[config.mk]
export PLATFORM = asap7
export DESIGN_NAME = seg7_frame_decoder_flat
export DESIGN_NICKNAME = d
export VERILOG_FILES = /design/src/rtl/seg7_pkg.sv /design/src/rtl/seg7_frame_decoder_if.sv /design/src/rtl/seg7_stable_filter.sv /design/src/rtl/seg7_frame_decoder.sv /design/src/flat_wrapper.sv
export SDC_FILE = /design/constraint.sdc
export NUM_CORES = 1
export LEC_CHECK = 0
export BUFFER_PORTS_ARGS = -buffer_cell BUFx3_ASAP7_75t_R
export CORE_ASPECT_RATIO = 1.25
export CORE_MARGIN = 1
export CORE_UTILIZATION = 59
export CORNER = BC
export DETAILED_ROUTE_END_ITERATION = 8
export GPL_TIMING_DRIVEN = 0
export PLACE_DENSITY = 0.9
export SYNTH_ARGS = -nofsm -noshare
export SYNTH_HDL_FRONTEND = slang
export SYNTH_SLANG_ARGS = --single-unit
[constraint.sdc]
# times in ps, capacitances in fF
create_clock -name clk1 -period 280 [get_ports clk1]
set_clock_uncertainty 20 [all_clocks]
set_input_delay 14 -clock clk1 [delete_from_list [all_inputs] [get_ports clk1]]
set_output_delay 14 -clock clk1 [all_outputs]
set_load 0.5 [all_outputs]
[src/rtl/seg7_pkg.sv]
// rtl/seg7_pkg.sv - shared segment patterns, FSM states and pattern decoder for the frame decoder
package seg7_pkg;

  // Active-low 7-bit patterns, bit order g,f,e,d,c,b,a
  localparam logic [6:0] SEG_0 = 7'h40;
  localparam logic [6:0] SEG_1 = 7'h79;
  localparam logic [6:0] SEG_2 = 7'h24;
  localparam logic [6:0] SEG_3 = 7'h30;
  localparam logic [6:0] SEG_4 = 7'h19;
  localparam logic [6:0] SEG_5 = 7'h12;
  localparam logic [6:0] SEG_6 = 7'h02;
  localparam logic [6:0] SEG_7 = 7'h78;
  localparam logic [6:0] SEG_8 = 7'h00;
  localparam logic [6:0] SEG_9 = 7'h10;
  localparam logic [6:0] SEG_A = 7'h08;
  localparam logic [6:0] SEG_B = 7'h03;
  localparam logic [6:0] SEG_C = 7'h46;
  localparam logic [6:0] SEG_D = 7'h21;
  localparam logic [6:0] SEG_E = 7'h06;
  localparam logic [6:0] SEG_F = 7'h0E;

  typedef enum logic {SCAN, EMIT} state_t;

  // Returns {hit, nibble}; nibble is 0 when the pattern is not a hex glyph
  function automatic logic [4:0] seg_to_nibble(input logic [6:0] pattern);
    logic [4:0] r;
    r = 5'h00;
    case (pattern)
      SEG_0: r = {1'b1, 4'h0};
      SEG_1: r = {1'b1, 4'h1};
      SEG_2: r = {1'b1, 4'h2};
      SEG_3: r = {1'b1, 4'h3};
      SEG_4: r = {1'b1, 4'h4};
      SEG_5: r = {1'b1, 4'h5};
      SEG_6: r = {1'b1, 4'h6};
      SEG_7: r = {1'b1, 4'h7};
      SEG_8: r = {1'b1, 4'h8};
      SEG_9: r = {1'b1, 4'h9};
      SEG_A: r = {1'b1, 4'hA};
      SEG_B: r = {1'b1, 4'hB};
      SEG_C: r = {1'b1, 4'hC};
      SEG_D: r = {1'b1, 4'hD};
      SEG_E: r = {1'b1, 4'hE};
      SEG_F: r = {1'b1, 4'hF};
      default: r = 5'h00;
    endcase
    return r;
  endfunction

endpackage

[src/rtl/seg7_frame_decoder_if.sv]
// rtl/seg7_frame_decoder_if.sv - scan inputs and frame outputs of the seven-segment frame decoder
interface seg7_frame_decoder_if;
  logic [3:0]  anodes;
  logic [7:0]  cathods;
  logic [15:0] value;
  logic        frame_valid;
  logic        frame_err;
  logic [7:0]  frame_count;

  modport master (output anodes, cathods, input value, frame_valid, frame_err, frame_count);
  modport slave  (input anodes, cathods, output value, frame_valid, frame_err, frame_count);
endinterface

[src/rtl/seg7_stable_filter.sv]
// rtl/seg7_stable_filter.sv - input register, stability counter and one-shot capture strobe
module seg7_stable_filter #(
  parameter int STABLE_CYCLES = 4,
  parameter int CNT_W         = 8
) (
  input  logic       clk1,
  input  logic       rst,
  input  logic [3:0] anodes,
  input  logic [7:0] cathods,
  output logic [3:0] anod_q,
  output logic [6:0] cath_seg,
  output logic       capture
);

  localparam logic [CNT_W-1:0] SAT = CNT_W'(STABLE_CYCLES);
  localparam logic [CNT_W-1:0] HIT = CNT_W'(STABLE_CYCLES - 1);

  logic [7:0]       cath_q;
  logic [11:0]      prev_q;
  logic [CNT_W-1:0] count;
  logic [CNT_W-1:0] count_nxt;
  logic             same;

  // dp takes part in the stability compare but is not decoded
  assign same     = ({anod_q, cath_q} == prev_q);
  assign cath_seg = cath_q[6:0];

  always_comb begin
    count_nxt = '0;
    if (same)
      count_nxt = (count == SAT) ? SAT : count + CNT_W'(1);
  end

  // Fires while the registered pattern is still the one that became stable
  assign capture = (count_nxt == HIT) && (count != HIT);

  always_ff @(posedge clk1) begin
    if (rst) begin
      anod_q <= 4'hF;
      cath_q <= 8'hFF;
      prev_q <= 12'hFFF;
      count  <= '0;
    end else begin
      anod_q <= anodes;
      cath_q <= cathods;
      prev_q <= {anod_q, cath_q};
      count  <= count_nxt;
    end
  end

endmodule

[src/rtl/seg7_frame_decoder.sv]
// rtl/seg7_frame_decoder.sv - rebuilds the 4-digit hex value from a multiplexed seven-segment scan
// Optional: SEG7_CHANGE_ONLY_EN pulses frame_valid only for changed, erroneous or first frames.
module seg7_frame_decoder
  import seg7_pkg::*;
#(
  parameter int STABLE_CYCLES = 4,
  parameter int CNT_W         = 8
) (
  input  logic                 clk1,
  input  logic                 rst,
  seg7_frame_decoder_if.slave  bus
);

  state_t           state, state_nxt;
  logic [3:0]       anod_q;
  logic [6:0]       cath_seg;
  logic             capture;
  logic [4:0]       dec;
  logic [1:0]       dig_idx;
  logic             dig_ok;
  logic [3:0][3:0]  digits, digits_nxt;
  logic [3:0]       seen, seen_nxt;
  logic             acc, acc_nxt;
  logic [15:0]      value_r, value_nxt;
  logic             err_r, err_nxt;
  logic             valid_r, valid_nxt;
  logic [7:0]       count_r, count_nxt;
  logic             pulse;

  seg7_stable_filter #(.STABLE_CYCLES(STABLE_CYCLES), .CNT_W(CNT_W)) u_filter (
    .clk1     (clk1),
    .rst      (rst),
    .anodes   (bus.anodes),
    .cathods  (bus.cathods),
    .anod_q   (anod_q),
    .cath_seg (cath_seg),
    .capture  (capture)
  );

  always_comb begin
    dig_ok  = 1'b1;
    dig_idx = 2'd0;
    case (anod_q)
      4'hE: dig_idx = 2'd0;
      4'hD: dig_idx = 2'd1;
      4'hB: dig_idx = 2'd2;
      4'h7: dig_idx = 2'd3;
      default: dig_ok = 1'b0;
    endcase
  end

`ifdef SEG7_CHANGE_ONLY_EN
  logic first_r;
  assign pulse = (digits != value_r) || acc || first_r;

  always_ff @(posedge clk1) begin
    if (rst)
      first_r <= 1'b1;
    else if (state == EMIT)
      first_r <= 1'b0;
  end
`else
  assign pulse = 1'b1;
`endif

  always_comb begin
    state_nxt  = state;
    digits_nxt = digits;
    seen_nxt   = seen;
    acc_nxt    = acc;
    value_nxt  = value_r;
    err_nxt    = err_r;
    valid_nxt  = 1'b0;
    count_nxt  = count_r;
    dec        = seg_to_nibble(cath_seg);

    if (state == EMIT) begin
      value_nxt = digits;
      err_nxt   = acc;
      seen_nxt  = 4'h0;
      acc_nxt   = 1'b0;
      state_nxt = SCAN;
      if (pulse) begin
        valid_nxt = 1'b1;
        count_nxt = count_r + 8'd1;
      end
    end

    // Applied after the EMIT clear so a coincident capture belongs to the next frame
    if (capture && dig_ok) begin
      digits_nxt[dig_idx] = dec[4] ? dec[3:0] : 4'h0;
      seen_nxt[dig_idx]   = 1'b1;
      if (!dec[4])
        acc_nxt = 1'b1;
    end

    if (state == SCAN && seen_nxt == 4'hF)
      state_nxt = EMIT;
  end

  always_ff @(posedge clk1) begin
    if (rst) begin
      state   <= SCAN;
      digits  <= '0;
      seen    <= 4'h0;
      acc     <= 1'b0;
      value_r <= 16'h0000;
      err_r   <= 1'b0;
      valid_r <= 1'b0;
      count_r <= 8'h00;
    end else begin
      state   <= state_nxt;
      digits  <= digits_nxt;
      seen    <= seen_nxt;
      acc     <= acc_nxt;
      value_r <= value_nxt;
      err_r   <= err_nxt;
      valid_r <= valid_nxt;
      count_r <= count_nxt;
    end
  end

  assign bus.value       = value_r;
  assign bus.frame_err   = err_r;
  assign bus.frame_valid = valid_r;
  assign bus.frame_count = count_r;

endmodule

[src/flat_wrapper.sv]
// flat-port wrapper written by rule: the top's interface ports become plain ports
module seg7_frame_decoder_flat import seg7_pkg::*;
#(
  parameter int STABLE_CYCLES = 4,
  parameter int CNT_W         = 8
)
  (clk1, rst, bus_anodes, bus_cathods, bus_value, bus_frame_valid, bus_frame_err, bus_frame_count);
  seg7_frame_decoder_if bus_i ();
  input  logic clk1;
  input  logic rst;
  input wire logic [$bits(bus_i.anodes)-1:0] bus_anodes;
  input wire logic [$bits(bus_i.cathods)-1:0] bus_cathods;
  output wire logic [$bits(bus_i.value)-1:0] bus_value;
  output wire logic [$bits(bus_i.frame_valid)-1:0] bus_frame_valid;
  output wire logic [$bits(bus_i.frame_err)-1:0] bus_frame_err;
  output wire logic [$bits(bus_i.frame_count)-1:0] bus_frame_count;
  assign bus_i.anodes = bus_anodes;
  assign bus_i.cathods = bus_cathods;
  assign bus_value = bus_i.value;
  assign bus_frame_valid = bus_i.frame_valid;
  assign bus_frame_err = bus_i.frame_err;
  assign bus_frame_count = bus_i.frame_count;
  seg7_frame_decoder #(.STABLE_CYCLES(STABLE_CYCLES), .CNT_W(CNT_W)) u_core (.clk1(clk1), .rst(rst), .bus(bus_i));
endmodule
== Word level (Yosys, flattened, before mapping) ==
Index checks and enable logic that the tools add are counted.

* Bits in registers: 80
* Input bits: 14
* Word-level logic and storage cells: 69

* $add $sub $neg: 2
* Magnitude comparators: 2
* Eq/ne operators: 24
* Muxes and demuxes: 18
* Bitwise gates (word level): 2
* Reduce and logical (&&, ||, !) cells: 6

{| class="wikitable"
|+ Operators with widths
! operator !! number
|-
| $pmux 5 s16 || 1
|-
| $eq 7x7->1 const B || 4
|-
| $eq 7x5->1 const B || 3
|-
| $eq 7x6->1 const B || 3
|-
| $add 8x1->8 const B || 2
|-
| $bwmux 16 || 1
|-
| $eq 4x4->1 const B || 4
|-
| $mux 4 || 4
|-
| $mux 8 || 2
|-
| $eq 7x2->1 const B || 2
|-
| $eq 7x4->1 const B || 2
|-
| $eq 12x12->1 || 1
|-
| $demux 4 s2 || 1
|-
| $eq 8x2->1 const B || 1
|-
| $eq 8x3->1 const B || 1
|-
| $ne 8x2->1 const B || 1
|-
| $eq 7x3->1 const B || 1
|-
| $logic_not 7->1 || 1
|-
| $mux 1 || 7
|-
| $pmux 2 s3 || 1
|-
| $eq 4x3->1 const B || 1
|-
| $logic_and 1x1->1 || 4
|-
| $or 4x4->4 || 1
|-
| $reduce_or 4->1 || 1
|-
| other kinds (4) || 4
|}

== Logic depth before layout (Yosys ltp) ==
Gate-level depths: netlist (run 1).

* Depth after elaboration: 11
* Depth in mapped cells: 9
* Gate-level depth less buffers: 6

== Modules after synthesis ==
A second synthesis (run 1) with hierarchy kept.

* Cells, all modules: 388
* Area total of the unflattened synthesis: 51.322 um2

{| class="wikitable"
|+ By module, submodules not included
! module !! times used !! cells each !! area each (um2)
|-
| seg7_frame_decoder || 1 || 265 || 33.330
|-
| seg7_stable_filter || 1 || 123 || 17.992
|}

== Worst setup path after synthesis (run 1) ==
No wires, ideal clock.

* Path type: reg-to-reg
* Start: reg u_core.u_filter.cath_q[2]
* End: reg u_core.state
* Arrival: 204.5 ps
* Slack: 40.1 ps
* Stages on the path, launching flop included: 10
* Period minus slack after synthesis: 239.9 ps
* Cells stage by stage: DFFHQNx1 -> BUFx6f -> XOR2x2 -> OR4x1 -> OR3x1 -> BUFx6f -> NOR3x2 -> AO32x1 -> BUFx3 -> AND4x2

* Longest elaborated chain between the ends: 9

{| class="wikitable"
|+ RTL lines
! element !! RTL line !! text
|-
| from (decl) || seg7_stable_filter.sv:18 || <nowiki>logic [7:0] cath_q;</nowiki>
|-
| from (signal assigned) || seg7_stable_filter.sv:45 || <nowiki>cath_q <= cathods;</nowiki>
|-
| $eq 12x12->1 || seg7_stable_filter.sv:25 || <nowiki>assign same = ({anod_q, cath_q} == prev_q);</nowiki>
|-
| $mux 8 || seg7_stable_filter.sv:30 || <nowiki>if (same)</nowiki>
|-
| $eq 8x2->1 || seg7_stable_filter.sv:35 || <nowiki>assign capture = (count_nxt == HIT) && (count != HIT);</nowiki>
|-
| $logic_and 1x1->1 || seg7_stable_filter.sv:35 ||
|-
| $logic_and 1x1->1 || seg7_frame_decoder.sv:90 || <nowiki>if (capture && dig_ok) begin</nowiki>
|-
| $mux 4 || seg7_frame_decoder.sv:90 ||
|-
| $eq 4x4->1 || seg7_frame_decoder.sv:97 || <nowiki>if (state == SCAN && seen_nxt == 4'hF)</nowiki>
|-
| $logic_and 1x1->1 || seg7_frame_decoder.sv:97 ||
|-
| $mux 1 || seg7_frame_decoder.sv:97 ||
|-
| to (signal assigned) || seg7_frame_decoder.sv:112 || <nowiki>state <= state_nxt;</nowiki>
|-
| to (decl) || seg7_frame_decoder.sv:14 || <nowiki>state_t state, state_nxt;</nowiki>
|}

No other way between the ends.
A chain may end at the register's enable or synchronous reset.

== Worst setup path after layout (run 1) ==
* Start: reg u_core.u_filter.cath_q[1]
* End: reg u_core.digits[3] (netlist name)

* Longest elaborated chain between the ends: 5

{| class="wikitable"
|+ RTL lines
! element !! RTL line !! text
|-
| $eq 12x12->1 || seg7_stable_filter.sv:25 ||
|-
| $mux 8 || seg7_stable_filter.sv:30 ||
|-
| $eq 8x2->1 || seg7_stable_filter.sv:35 ||
|-
| $logic_and 1x1->1 || seg7_stable_filter.sv:35 ||
|-
| $logic_and 1x1->1 || seg7_frame_decoder.sv:90 ||
|-
| to (signal assigned) || seg7_frame_decoder.sv:113 || <nowiki>digits <= digits_nxt;</nowiki>
|-
| to (decl) || seg7_frame_decoder.sv:21 || <nowiki>logic [3:0][3:0] digits, digits_nxt;</nowiki>
|}

Several ways; a longest one is shown, not always the timed one.

==> out/metrics.cfg, run 1 <==
[status]
outcome = complete, no violations

[synth]
yosysSeqAreaShare_pct = 42.7
synth_nets = 433
synth.top_cell.area_share_pct = 42.7
synthAdderAreaFrac_pct = 0
synthArstFlopShare_pct = 0
netlist_area_um2 = 54.6
synth-xor-area-share_pct = 7.13
yosysTopAreaCell = DFFHQNx1
dominantRegCellSynth = DFFHQNx1
ys_seq_elements = 80
syn_inst = 419
synth_compound_area_share_pct = 14.3
yosys_warnings = 1
synth-simple-area-share_pct = 25.7
synth_cell_types = 36
synth_comb_area_leader = simple AND/OR/NAND/NOR gates
postSynthAreaPerCell_um2 = 0.130
synth_area_leaders = DFFHQNx1 (43%), NAND2x1 (6.3%), AND3x1 (5.4%)

[worst_hold_path]
min_path_type = input pin to flip-flop
holdPathEnd = u_core.seen[0]
whs_path_depth = 5
min_from = rst

[worst_setup_path]
r2r_end = u_core.digits[3]
required_ps = 300
critPathLaunchType = flip-flop
cp_max_fo = 9
cpPeakStageDelay_ps = 42
cp_cell_sequence = BUFx6f, XOR2x1, OR4x1, OR3x1, BUFx6f, OR4x1, INVx1, AO21x1
critPathArrivalTime_ps = 271
cpMaxStageDelayCell = DFFHQNx1
critical_path.top_delay_family = simple AND/OR/NAND/NOR gates
timing.rr.start = u_core.u_filter.cath_q[1]
crit_path_end_kind = flip-flop
worstRegToRegCells = 8
critPathBufInv = 3
path_class = flip-flop to flip-flop
regToRegSetupSlack_ps = 29

[clock_network]
clk_path_buf_depth = 2
clkSlewWorstSetupHoldPaths_ps = 27
cts_tree = done
root_buffer = BUFx2
clock_sinks = 80
htree_levels = 3
cts-buffers-inserted = 9
clkLatencyLatePin_ps = 48

[timing]
whs_ps = 4.13
setup_ws_ps = 28.6
rsz0062_at_grt = false
fin_crit_ps = 251
max_freq_mhz = 3980
hold_viol = 0
post-route-period-util_pct = 89.8
slew_violations = 0
max_slew_margin_pct = 86.3
finalSetupTns_ps = 0
finalSetupViolCount = 0
worstMarginPinSlew_ps = 43.8

[power]
p_leak_nw = 44.3
power_density_mw_per_mm2 = 11900
irDropWorstVdd_v = 0.00359

[die]
start_util_pct = 60.8
die_width_um = 10.6
die_h_um = 12.8
die_area_um2 = 135
boundaryPins = 40
std_cell_rows = 39
core_area_um2 = 89.8

[global_route]
overflow = 0
grt_pass1_vias = 3520
grt_pass1_wl_mm = 1.50
gr-usage-all-layers_pct = 8.60
grt_max_degree = 13

[final_layout]
num_antenna_cells = 0
post_route_cells_drive_above_1_share_pct = 42.1
final_util_pct = 72.8
area_delta_synth_final_pct = 19.8
num-fill-cells = 428
final_nets = 532

[drt]
avgViaCountPerCell = 6.26
vias = 3763
drt_pass1_iterations = 4
routed_wl_um = 903
drt-initial-drc-count = 80
drc = 0
ant_nets = 0
post_drt_wl_per_cell_um = 1.50

[flow_run]
drv_cap = 0

[place]
dp_hpwl_um = 629
pre_cts_slack_ps = 32.1
io_buffer_count = 38
place_congestion = 0.588

-- report_power, final --
part           internal, mW  switching [mW]  total (mW)  leakage (nW)
clock network         0.119           0.144       0.263          1.16
registers             0.432         0.00439       0.436          12.5
logic                0.0457          0.0355      0.0812          30.7
total                 0.597           0.184       0.780          44.3
-- repair_timing --
action / CTS / global route
setup buffers: 0 / 0
hold endpoints to repair: 22 / 0
setup endpoints to repair: 0 / 0
resized for setup: 0 / 0
hold buffers: 50 / 0
-- stage by stage --
stage / area [um^2] / std cells / power [mW]
6_report: 65.4 / 601 / 0.780
3_3_place_gp: 60.2 / 535 / 0.517
4_1_cts: 65.4 / 601 / 0.779
3_5_place_dp: 60.2 / 535 / 0.518
5_1_grt: 65.4 / 601 / 0.798
2_1_floorplan: 54.6 / 419 / 0.507
-- layout make-up --
cell class | count | area, um^2 | area share [%]
Buffer | 29 | 2.62 | 4.01
Clock buffer | 15 | 1.50 | 2.30
Clock inverter | 1 | 0.0729 | 0.111
Inverter | 66 | 2.89 | 4.41
Multi-Input combinational cell | 244 | 25.7 | 39.4
Sequential cell | 80 | 23.3 | 35.7
Tap cell | 78 | 2.27 | 3.48
Timing Repair Buffer | 88 | 6.97 | 10.7
-- how the worst max path moves through the flow --
stage                               from               end  slack, ps  depth (start not counted)
6_report       u_core.u_filter.cath_q[1]  u_core.digits[3]         29                          8
5_1_grt        u_core.u_filter.cath_q[1]  u_core.digits[3]         21                          8
4_1_cts        u_core.u_filter.cath_q[1]      u_core.state         33                          9
3_5_place_dp   u_core.u_filter.cath_q[1]      u_core.state         32                          9
3_3_place_gp   u_core.u_filter.cath_q[2]      u_core.state         34                          9
2_1_floorplan  u_core.u_filter.cath_q[2]      u_core.state         40                          9
-- metal layers --
layer | part of all wire, % | routed length [um] | GRT usage, %
M7 | 0 | 0 | 0
M6 | 0 | 0 | 0
M5 | 3.4 | 31 | 3.70
M4 | 8.5 | 77 | 3.04
M3 | 54 | 491 | 19.5
M2 | 34 | 303 | 15.4
-- logic make-up after synthesis --
logic type      count (synthesis)
buf+inv                        95
xor+xnor                       24
flops                          80
compound gates                 68
simple gates                  152
-- layout by cell type, fill, tap and decap left out, types with 2 or more instances in the layout --
cell,Yosys,routed
OR3x1,12,12
NAND2x1,39,39
BUFx6f,6,6
BUFx4f,1,3
AO21x1,20,20
BUFx12,0,2
AND4x1,8,8
XNOR2x2,7,7
AND3x1,34,34
AO32x1,5,5
XOR2x1,3,3
OAI21x1,5,5
OA21x2,4,4
AND2x2,20,20
OA31x2,3,3
XOR2x2,14,14
BUFx2,20,81
OR2x2,15,15
AO22x1,5,5
OA211x2,21,21
AND5x1,2,2
OR4x1,9,9
DFFHQNx1,80,80
INVx1,66,66
BUFx3,2,40
NOR2x1,7,7
-- worst reg2reg max path: cells and delay by family (launching register included) --
family | cells | stage delay (ps)
AND/OR/NAND/NOR | 3 | 92
buffers and inverters | 3 | 54
flip-flops | 1 | 42
XOR/XNOR | 1 | 19
AO/OA/AOI/OAI | 1 | 16
-- cells in the mapped netlist, types with 2 or more instances --
library cell,number
AO21x1,20
OA211x2,21
AND3x1,34
INVx1,66
OAI21x1,5
OR4x1,9
OR2x2,15
AO32x1,5
XOR2x1,3
NAND2x1,39
OA21x2,4
AND2x2,20
AND5x1,2
XNOR2x2,7
BUFx6f,6
BUFx2,20
DFFHQNx1,80
NOR2x1,7
AND4x1,8
BUFx3,2
OR3x1,12
OA31x2,3
XOR2x2,14
AO22x1,5
-- flip-flops by register name, indices dropped and copies added, names as in the netlist --
register / flops
u_core.u_filter.anod_q: 4
u_core.seen: 4
u_core.bus.frame_count: 8
u_core.state: 1
u_core.digits: 16
u_core.u_filter.cath_q: 8
u_core.bus.frame_err: 1
u_core.u_filter.count: 8
u_core.bus.frame_valid: 1
u_core.u_filter.prev_q: 12
u_core.bus.value: 16
u_core.acc: 1
(Power assumes the default switching activity.)
==> run 2: changes to the inputs <==
--- a/config.mk
+++ b/config.mk
@@ -8,11 +8,12 @@
 export BUFFER_PORTS_ARGS = -buffer_cell BUFx3_ASAP7_75t_R
 export CORE_ASPECT_RATIO = 1.25
 export CORE_MARGIN = 1
-export CORE_UTILIZATION = 59
+export CORE_UTILIZATION = 50
 export CORNER = BC
 export DETAILED_ROUTE_END_ITERATION = 8
 export GPL_TIMING_DRIVEN = 0
-export PLACE_DENSITY = 0.9
+export PLACE_DENSITY = 0.8
+export REMOVE_ABC_BUFFERS = 1
 export SYNTH_ARGS = -nofsm -noshare
 export SYNTH_HDL_FRONTEND = slang
 export SYNTH_SLANG_ARGS = --single-unit
==> out/metrics.cfg, run 2 (synthesis gave the netlist of run 1 again) <==
[worst_setup_path]
required_ps = 299  ; was 300 ps
cp_max_fo = 12  ; was 9
worstRegToRegCells = 6  ; was 8
timing.rr.start = u_core.u_filter.cath_q[3]  ; was u_core.u_filter.cath_q[1]
path_class = flip-flop to flip-flop  ; unchanged
r2r_end = u_core.digits[3]  ; unchanged
critPathLaunchType = flip-flop  ; unchanged
regToRegSetupSlack_ps = 4  ; was 29 ps
critPathArrivalTime_ps = 295  ; was 271 ps
crit_path_end_kind = flip-flop  ; unchanged

[die]
die_h_um = 13.7  ; was 12.8 um
die_width_um = 11.3  ; was 10.6 um
std_cell_rows = 42  ; was 39
boundaryPins = 40  ; unchanged
core_area_um2 = 105  ; was 89.8 um^2
die_area_um2 = 155  ; was 135 um^2
start_util_pct = 51.8  ; was 60.8%

[drt]
drc = 0  ; unchanged
wl_m3_um = 465  ; was 491 um
vias = 3568  ; was 3763
routed_wl_um = 856  ; was 903 um
dr_wl_m4_um = 59  ; was 77 um
drt-m2-wl_um = 314  ; was 303 um
ant_nets = 0  ; unchanged
drt-initial-drc-count = 66  ; was 80
avgViaCountPerCell = 6.13  ; was 6.26
drt_pass1_iterations = 3  ; was 4
post_drt_wl_per_cell_um = 1.47  ; was 1.50 um

[timing]
max_slew_margin_pct = 70.3  ; was 86.3%
slew_violations = 0  ; unchanged
fin_crit_ps = 276  ; was 251 ps
setup_ws_ps = 4.17  ; was 28.6 ps
worstMarginPinSlew_ps = 95.2  ; was 43.8 ps
finalSetupViolCount = 0  ; unchanged
post-route-period-util_pct = 98.5  ; was 89.8%
max_freq_mhz = 3630  ; was 3980 MHz
rsz0062_at_grt = false  ; unchanged
finalSetupTns_ps = 0  ; unchanged
hold_viol = 0  ; unchanged

[clock_network]
clk_path_buf_depth = 2  ; unchanged
clkLatencyLatePin_ps = 46  ; was 48 ps
root_buffer = BUFx4  ; was BUFx2
cts_tree = done  ; unchanged
cts-buffers-inserted = 9  ; unchanged
htree_levels = 3  ; unchanged
clock_sinks = 80  ; unchanged
clkSlewWorstSetupHoldPaths_ps = 18  ; was 27 ps

[power]
p_leak_nw = 42.5  ; was 44.3 nW
power_density_mw_per_mm2 = 11900  ; about the same
irDropWorstVdd_v = 0.00481  ; was 0.00359 V
total_power_mw = 0.756  ; was 0.780 mW

[worst_hold_path]
holdPathEnd = u_core.u_filter.anod_q[1]  ; was u_core.seen[0]
min_from = bus_anodes[1]  ; was rst
whs_path_depth = 6  ; was 5
min_path_type = input pin to flip-flop  ; unchanged

[final_layout]
final_nets = 508  ; was 532
area_delta_synth_final_pct = 16.5  ; was 19.8%
num_antenna_cells = 0  ; unchanged
final_common_cell = DFFHQNx1  ; was BUFx2
final_cell_area_um2 = 63.6  ; was 65.4 um^2
stdcell_count = 582  ; was 601
post_route_cells_drive_above_1_share_pct = 39.6  ; was 42.1%
final_cell_mix = DFFHQNx1 (78), INVx1 (66), BUFx2 (53)  ; was BUFx2 (81), DFFHQNx1 (80), INVx1 (66)

[global_route]
grt_pass1_vias = 3391  ; was 3520
grt_pass1_wl_mm = 1.45  ; was 1.50 mm
overflow = 0  ; unchanged
grt_max_degree = 34  ; was 13
gr-usage-all-layers_pct = 7.03  ; was 8.60%

[place]
dp_hpwl_um = 573  ; was 629 um
place_congestion = 0.527  ; was 0.588
pre_cts_slack_ps = -57.8  ; was 32.1 ps
place_area_um2 = 58.3  ; was 60.2 um^2
io_buffer_count = 39  ; was 38
dpl.cell_count = 515  ; was 535

[flow_run]
drv_cap = 0  ; unchanged

[status]
outcome = complete, no violations  ; unchanged

-- run 2: cell count changes in the layout (fill, tap and decap cells not counted), moves of 2 or more --
cell      change
BUFx2        -28
BUFx4f        -2
BUFx4         +9
INVx3         +2
BUFx12        -2
BUFx6f        -5
DFFHQNx1      -2
-- run 2: area by class of cell --
cell class / instances / area (um^2)
fillers: 553 / 41.7
multi-input cells: 244 / 25.7
flip-flops and latches: 80 / 23.4
repair buffers: 93 / 7.74
inverters: 66 / 2.89
well taps: 84 / 2.45
clock buffers: 12 / 1.18
clock inverters: 3 / 0.219
-- run 2: worst max-delay path by stage --
stage | slack [ps] | start | cells past startpoint | to
global placement | -51 | u_core.state | 6 | u_core.bus.frame_count[7]
CTS | 6 | u_core.u_filter.cath_q[6] | 6 | u_core.digits[3]
detailed placement | -58 | u_core.state | 6 | u_core.bus.frame_count[7]
floorplan | -36 | u_core.state | 6 | u_core.bus.frame_count[7]
finish | 4 | u_core.u_filter.cath_q[3] | 6 | u_core.digits[3]
global route | 0.2 | u_core.u_filter.cath_q[3] | 6 | u_core.digits[3]
-- run 2: repair_timing --
item,4_1_cts,5_1_grt
gates resized for setup,2,1
hold buffers,51,0
setup buffers,1,0
setup endpoints to repair,4,3
hold endpoints to repair,19,0
-- run 2: layer usage --
layer / up-vias / share of wire (%) / track usage (%)
M2: 1885 / 37 / 14.0
M4: 23 / 6.9 / 2.68
M3: 145 / 54 / 15.3
M6: 0 / 0 / 0
M7: - / 0 / 0
M1: 1515 / - / -
M5: 0 / 1.9 / 2.00
-- run 2: critical path, stage by stage (launching register included) --
cell and delay [ps]:
DFFHQNx1 67, XOR2x2 30, OR4x1 27, OR3x1 40, OR4x1 45, INVx1 19, AO21x1 17
-- run 2: stage by stage --
step	utilization [%]	hold slack (ps)
2_1_floorplan	-	-11.3
3_3_place_gp	54.9	9.20
3_5_place_dp	55.3	9.27
4_1_cts	60.4	5.31
5_1_grt	60.4	5.68
6_report	60.4	6.87
-- run 2: power breakdown --
group | total, mW | switching [mW] | internal (mW) | leakage [nW]
sequential | 0.445 | 0.0117 | 0.433 | 12.6
combinational | 0.0678 | 0.0257 | 0.0420 | 28.9
clock | 0.243 | 0.143 | 0.100 | 1.01
total | 0.756 | 0.181 | 0.575 | 42.5
==> run 3: changes to the inputs <==
--- a/config.mk
+++ b/config.mk
@@ -10,10 +10,10 @@
 export CORE_MARGIN = 1
 export CORE_UTILIZATION = 50
 export CORNER = BC
+export CTS_BUF_LIST = BUFx4_ASAP7_75t_R
 export DETAILED_ROUTE_END_ITERATION = 8
 export GPL_TIMING_DRIVEN = 0
 export PLACE_DENSITY = 0.8
-export REMOVE_ABC_BUFFERS = 1
 export SYNTH_ARGS = -nofsm -noshare
 export SYNTH_HDL_FRONTEND = slang
 export SYNTH_SLANG_ARGS = --single-unit
==> out/metrics.cfg, run 3 (synthesis gave the netlist of run 1 again) <==
[worst_setup_path]
cp_max_fo = 8  ; was 12
critPathArrivalTime_ps = 266  ; was 295 ps
crit_path_end_kind = flip-flop  ; unchanged
crit_start = u_core.u_filter.anod_q[3]  ; was u_core.u_filter.cath_q[3]
cpMaxStageDelayCell = DFFHQNx1  ; unchanged
critPathLaunchType = flip-flop  ; unchanged
required_ps = 298  ; was 299 ps
path_class = flip-flop to flip-flop  ; unchanged
cpPeakStageDelay_ps = 54  ; was 67 ps
timing.rr.start = u_core.u_filter.anod_q[3]  ; was u_core.u_filter.cath_q[3]
critPathBufInv = 2  ; was 1
critical_path.top_delay_family = simple AND/OR/NAND/NOR gates  ; unchanged
cp_cell_sequence = XOR2x2, OR4x1, OR3x1, BUFx6f, NOR3x2, AO32x1, BUFx3, AND4x2  ; was XOR2x2, OR4x1, OR3x1, OR4x1, INVx1, AO21x1

[power]
power_density_mw_per_mm2 = 11600  ; was 11900 mW/mm^2
p_seq_share_pct = 57.7  ; was 58.9%
total_power_mw = 0.757  ; was 0.756 mW
p_leak_nw = 44.2  ; was 42.5 nW
irDropWorstVdd_v = 0.00509  ; was 0.00481 V
clkPwrFrac_pct = 31.7  ; was 32.2%
p_int_mw = 0.566  ; was 0.575 mW
switching_share_pct = 25.2  ; was 23.9%
netSwitchingPower_mw = 0.191  ; was 0.181 mW
combPwrFrac_pct = 10.6  ; was 9.0%

[place]
pre_cts_slack_ps = 31.8  ; was -57.8 ps
io_buffer_count = 38  ; was 39
dp_hpwl_um = 644  ; was 573 um
place_congestion = 0.544  ; was 0.527
place_area_um2 = 60.4  ; was 58.3 um^2

[timing]
whs_ps = 5.83  ; was 6.87 ps
fin_crit_ps = 248  ; was 276 ps
finalSetupTns_ps = 0  ; unchanged
rsz0062_at_grt = false  ; unchanged
finalSetupViolCount = 0  ; unchanged
slew_violations = 0  ; unchanged
max_slew_margin_pct = 86.2  ; was 70.3%
worstMarginPinSlew_ps = 44.1  ; was 95.2 ps
post-route-period-util_pct = 88.6  ; was 98.5%
max_freq_mhz = 4030  ; was 3630 MHz
hold_viol = 0  ; unchanged
setup_ws_ps = 32.0  ; was 4.17 ps

[clock_network]
cts_setup_buffers = 0  ; was 1
cts_resized = 0  ; was 2
cts-buffers-inserted = 9  ; unchanged
clkSlewWorstSetupHoldPaths_ps = 19  ; was 18 ps
cts_tree = done  ; unchanged
clk_path_buf_depth = 2  ; unchanged
clkLatencyLatePin_ps = 47  ; was 46 ps
hold_buffers = 50  ; was 51
htree_levels = 3  ; unchanged
root_buffer = BUFx4  ; unchanged
clock_sinks = 80  ; unchanged

[final_layout]
final_cell_area_um2 = 65.4  ; was 63.6 um^2
post_route_cells_drive_above_1_share_pct = 42.1  ; was 39.6%
num-fill-cells = 546  ; was 553
final_cell_mix = DFFHQNx1 (80), BUFx2 (70), INVx1 (66)  ; was DFFHQNx1 (78), INVx1 (66), BUFx2 (53)
final_common_cell = DFFHQNx1  ; unchanged
area_delta_synth_final_pct = 19.8  ; was 16.5%
num_antenna_cells = 0  ; unchanged
final_nets = 532  ; was 508

[die]
core_area_um2 = 105  ; unchanged
die_area_um2 = 155  ; unchanged
die_h_um = 13.7  ; unchanged
std_cell_rows = 42  ; unchanged
boundaryPins = 40  ; unchanged
start_util_pct = 51.8  ; unchanged
die_width_um = 11.3  ; unchanged

[worst_hold_path]
min_path_type = input pin to flip-flop  ; unchanged
min_from = rst  ; was bus_anodes[1]

[drt]
drt-initial-drc-count = 57  ; was 66
drt_pass1_iterations = 4  ; was 3
ant_nets = 0  ; unchanged
dr_wl_m4_um = 72  ; was 59 um
routed_wl_um = 891  ; was 856 um
drc = 0  ; unchanged
post_drt_wl_per_cell_um = 1.47  ; about the same
avgViaCountPerCell = 6.10  ; was 6.13
vias = 3703  ; was 3568
drt-m2-wl_um = 302  ; was 314 um
wl_m3_um = 489  ; was 465 um

[global_route]
grt_max_degree = 14  ; was 34
grt_pass1_wl_mm = 1.53  ; was 1.45 mm
grt_pass1_vias = 3591  ; was 3391
gr-usage-all-layers_pct = 7.48  ; was 7.03%
overflow = 0  ; unchanged

[status]
outcome = complete, no violations  ; unchanged

[flow_run]
drv_cap = 0  ; unchanged

-- run 3: power groups by stage --
stage | Sequential (mW) | Combinational [mW] | Clock [mW]
final | 0.437 | 0.0806 | 0.240
after global routing | 0.437 | 0.0837 | 0.254
after CTS | 0.437 | 0.0797 | 0.241
after detailed placement | 0.453 | 0.0646 | 0
after global placement | 0.453 | 0.0635 | 0
after floorplan | 0.453 | 0.0544 | 0
-- run 3: final timing paths --
kind	to	slack, ps	cells after the start
setup / recovery	u_core.state	32	8
hold reg to reg	u_core.u_filter.prev_q[7]	14	1
setup reg to reg	u_core.state	32	8
hold / removal	u_core.seen[0]	6	5
-- run 3: layer usage --
metal  global-route usage (%)  part of all wire [%]
M4                       2.63                   8.1
M5                       2.71                   3.0
M7                          0                     0
M3                       16.7                    55
M6                          0                     0
M2                       14.0                    34
-- run 3: through the flow --
step / utilization [%] / cells
after detailed placement: 57.3 / 541
after CTS: 62.1 / 607
after floorplan: - / 419
final: 62.1 / 607
after global routing: 62.1 / 607
after global placement: 57.3 / 541
-- run 3: area by class of cell --
type                            instances  area, um^2  share of cell area, %
Inverter                               66        2.89                   4.41
Clock buffer                            9       0.919                   1.40
Clock inverter                          7       0.467                  0.713
Buffer                                 29        2.62                   4.01
Multi-Input combinational cell        244        25.7                   39.4
Sequential cell                        80        23.3                   35.7
Tap cell                               84        2.45                   3.75
Timing Repair Buffer                   88        6.97                   10.7
-- run 3: tightest hold or removal path, cell delays in order --
cell and delay, ps:
BUFx2 10, BUFx2 14, INVx1 13, AO32x1 22
BUFx3 12
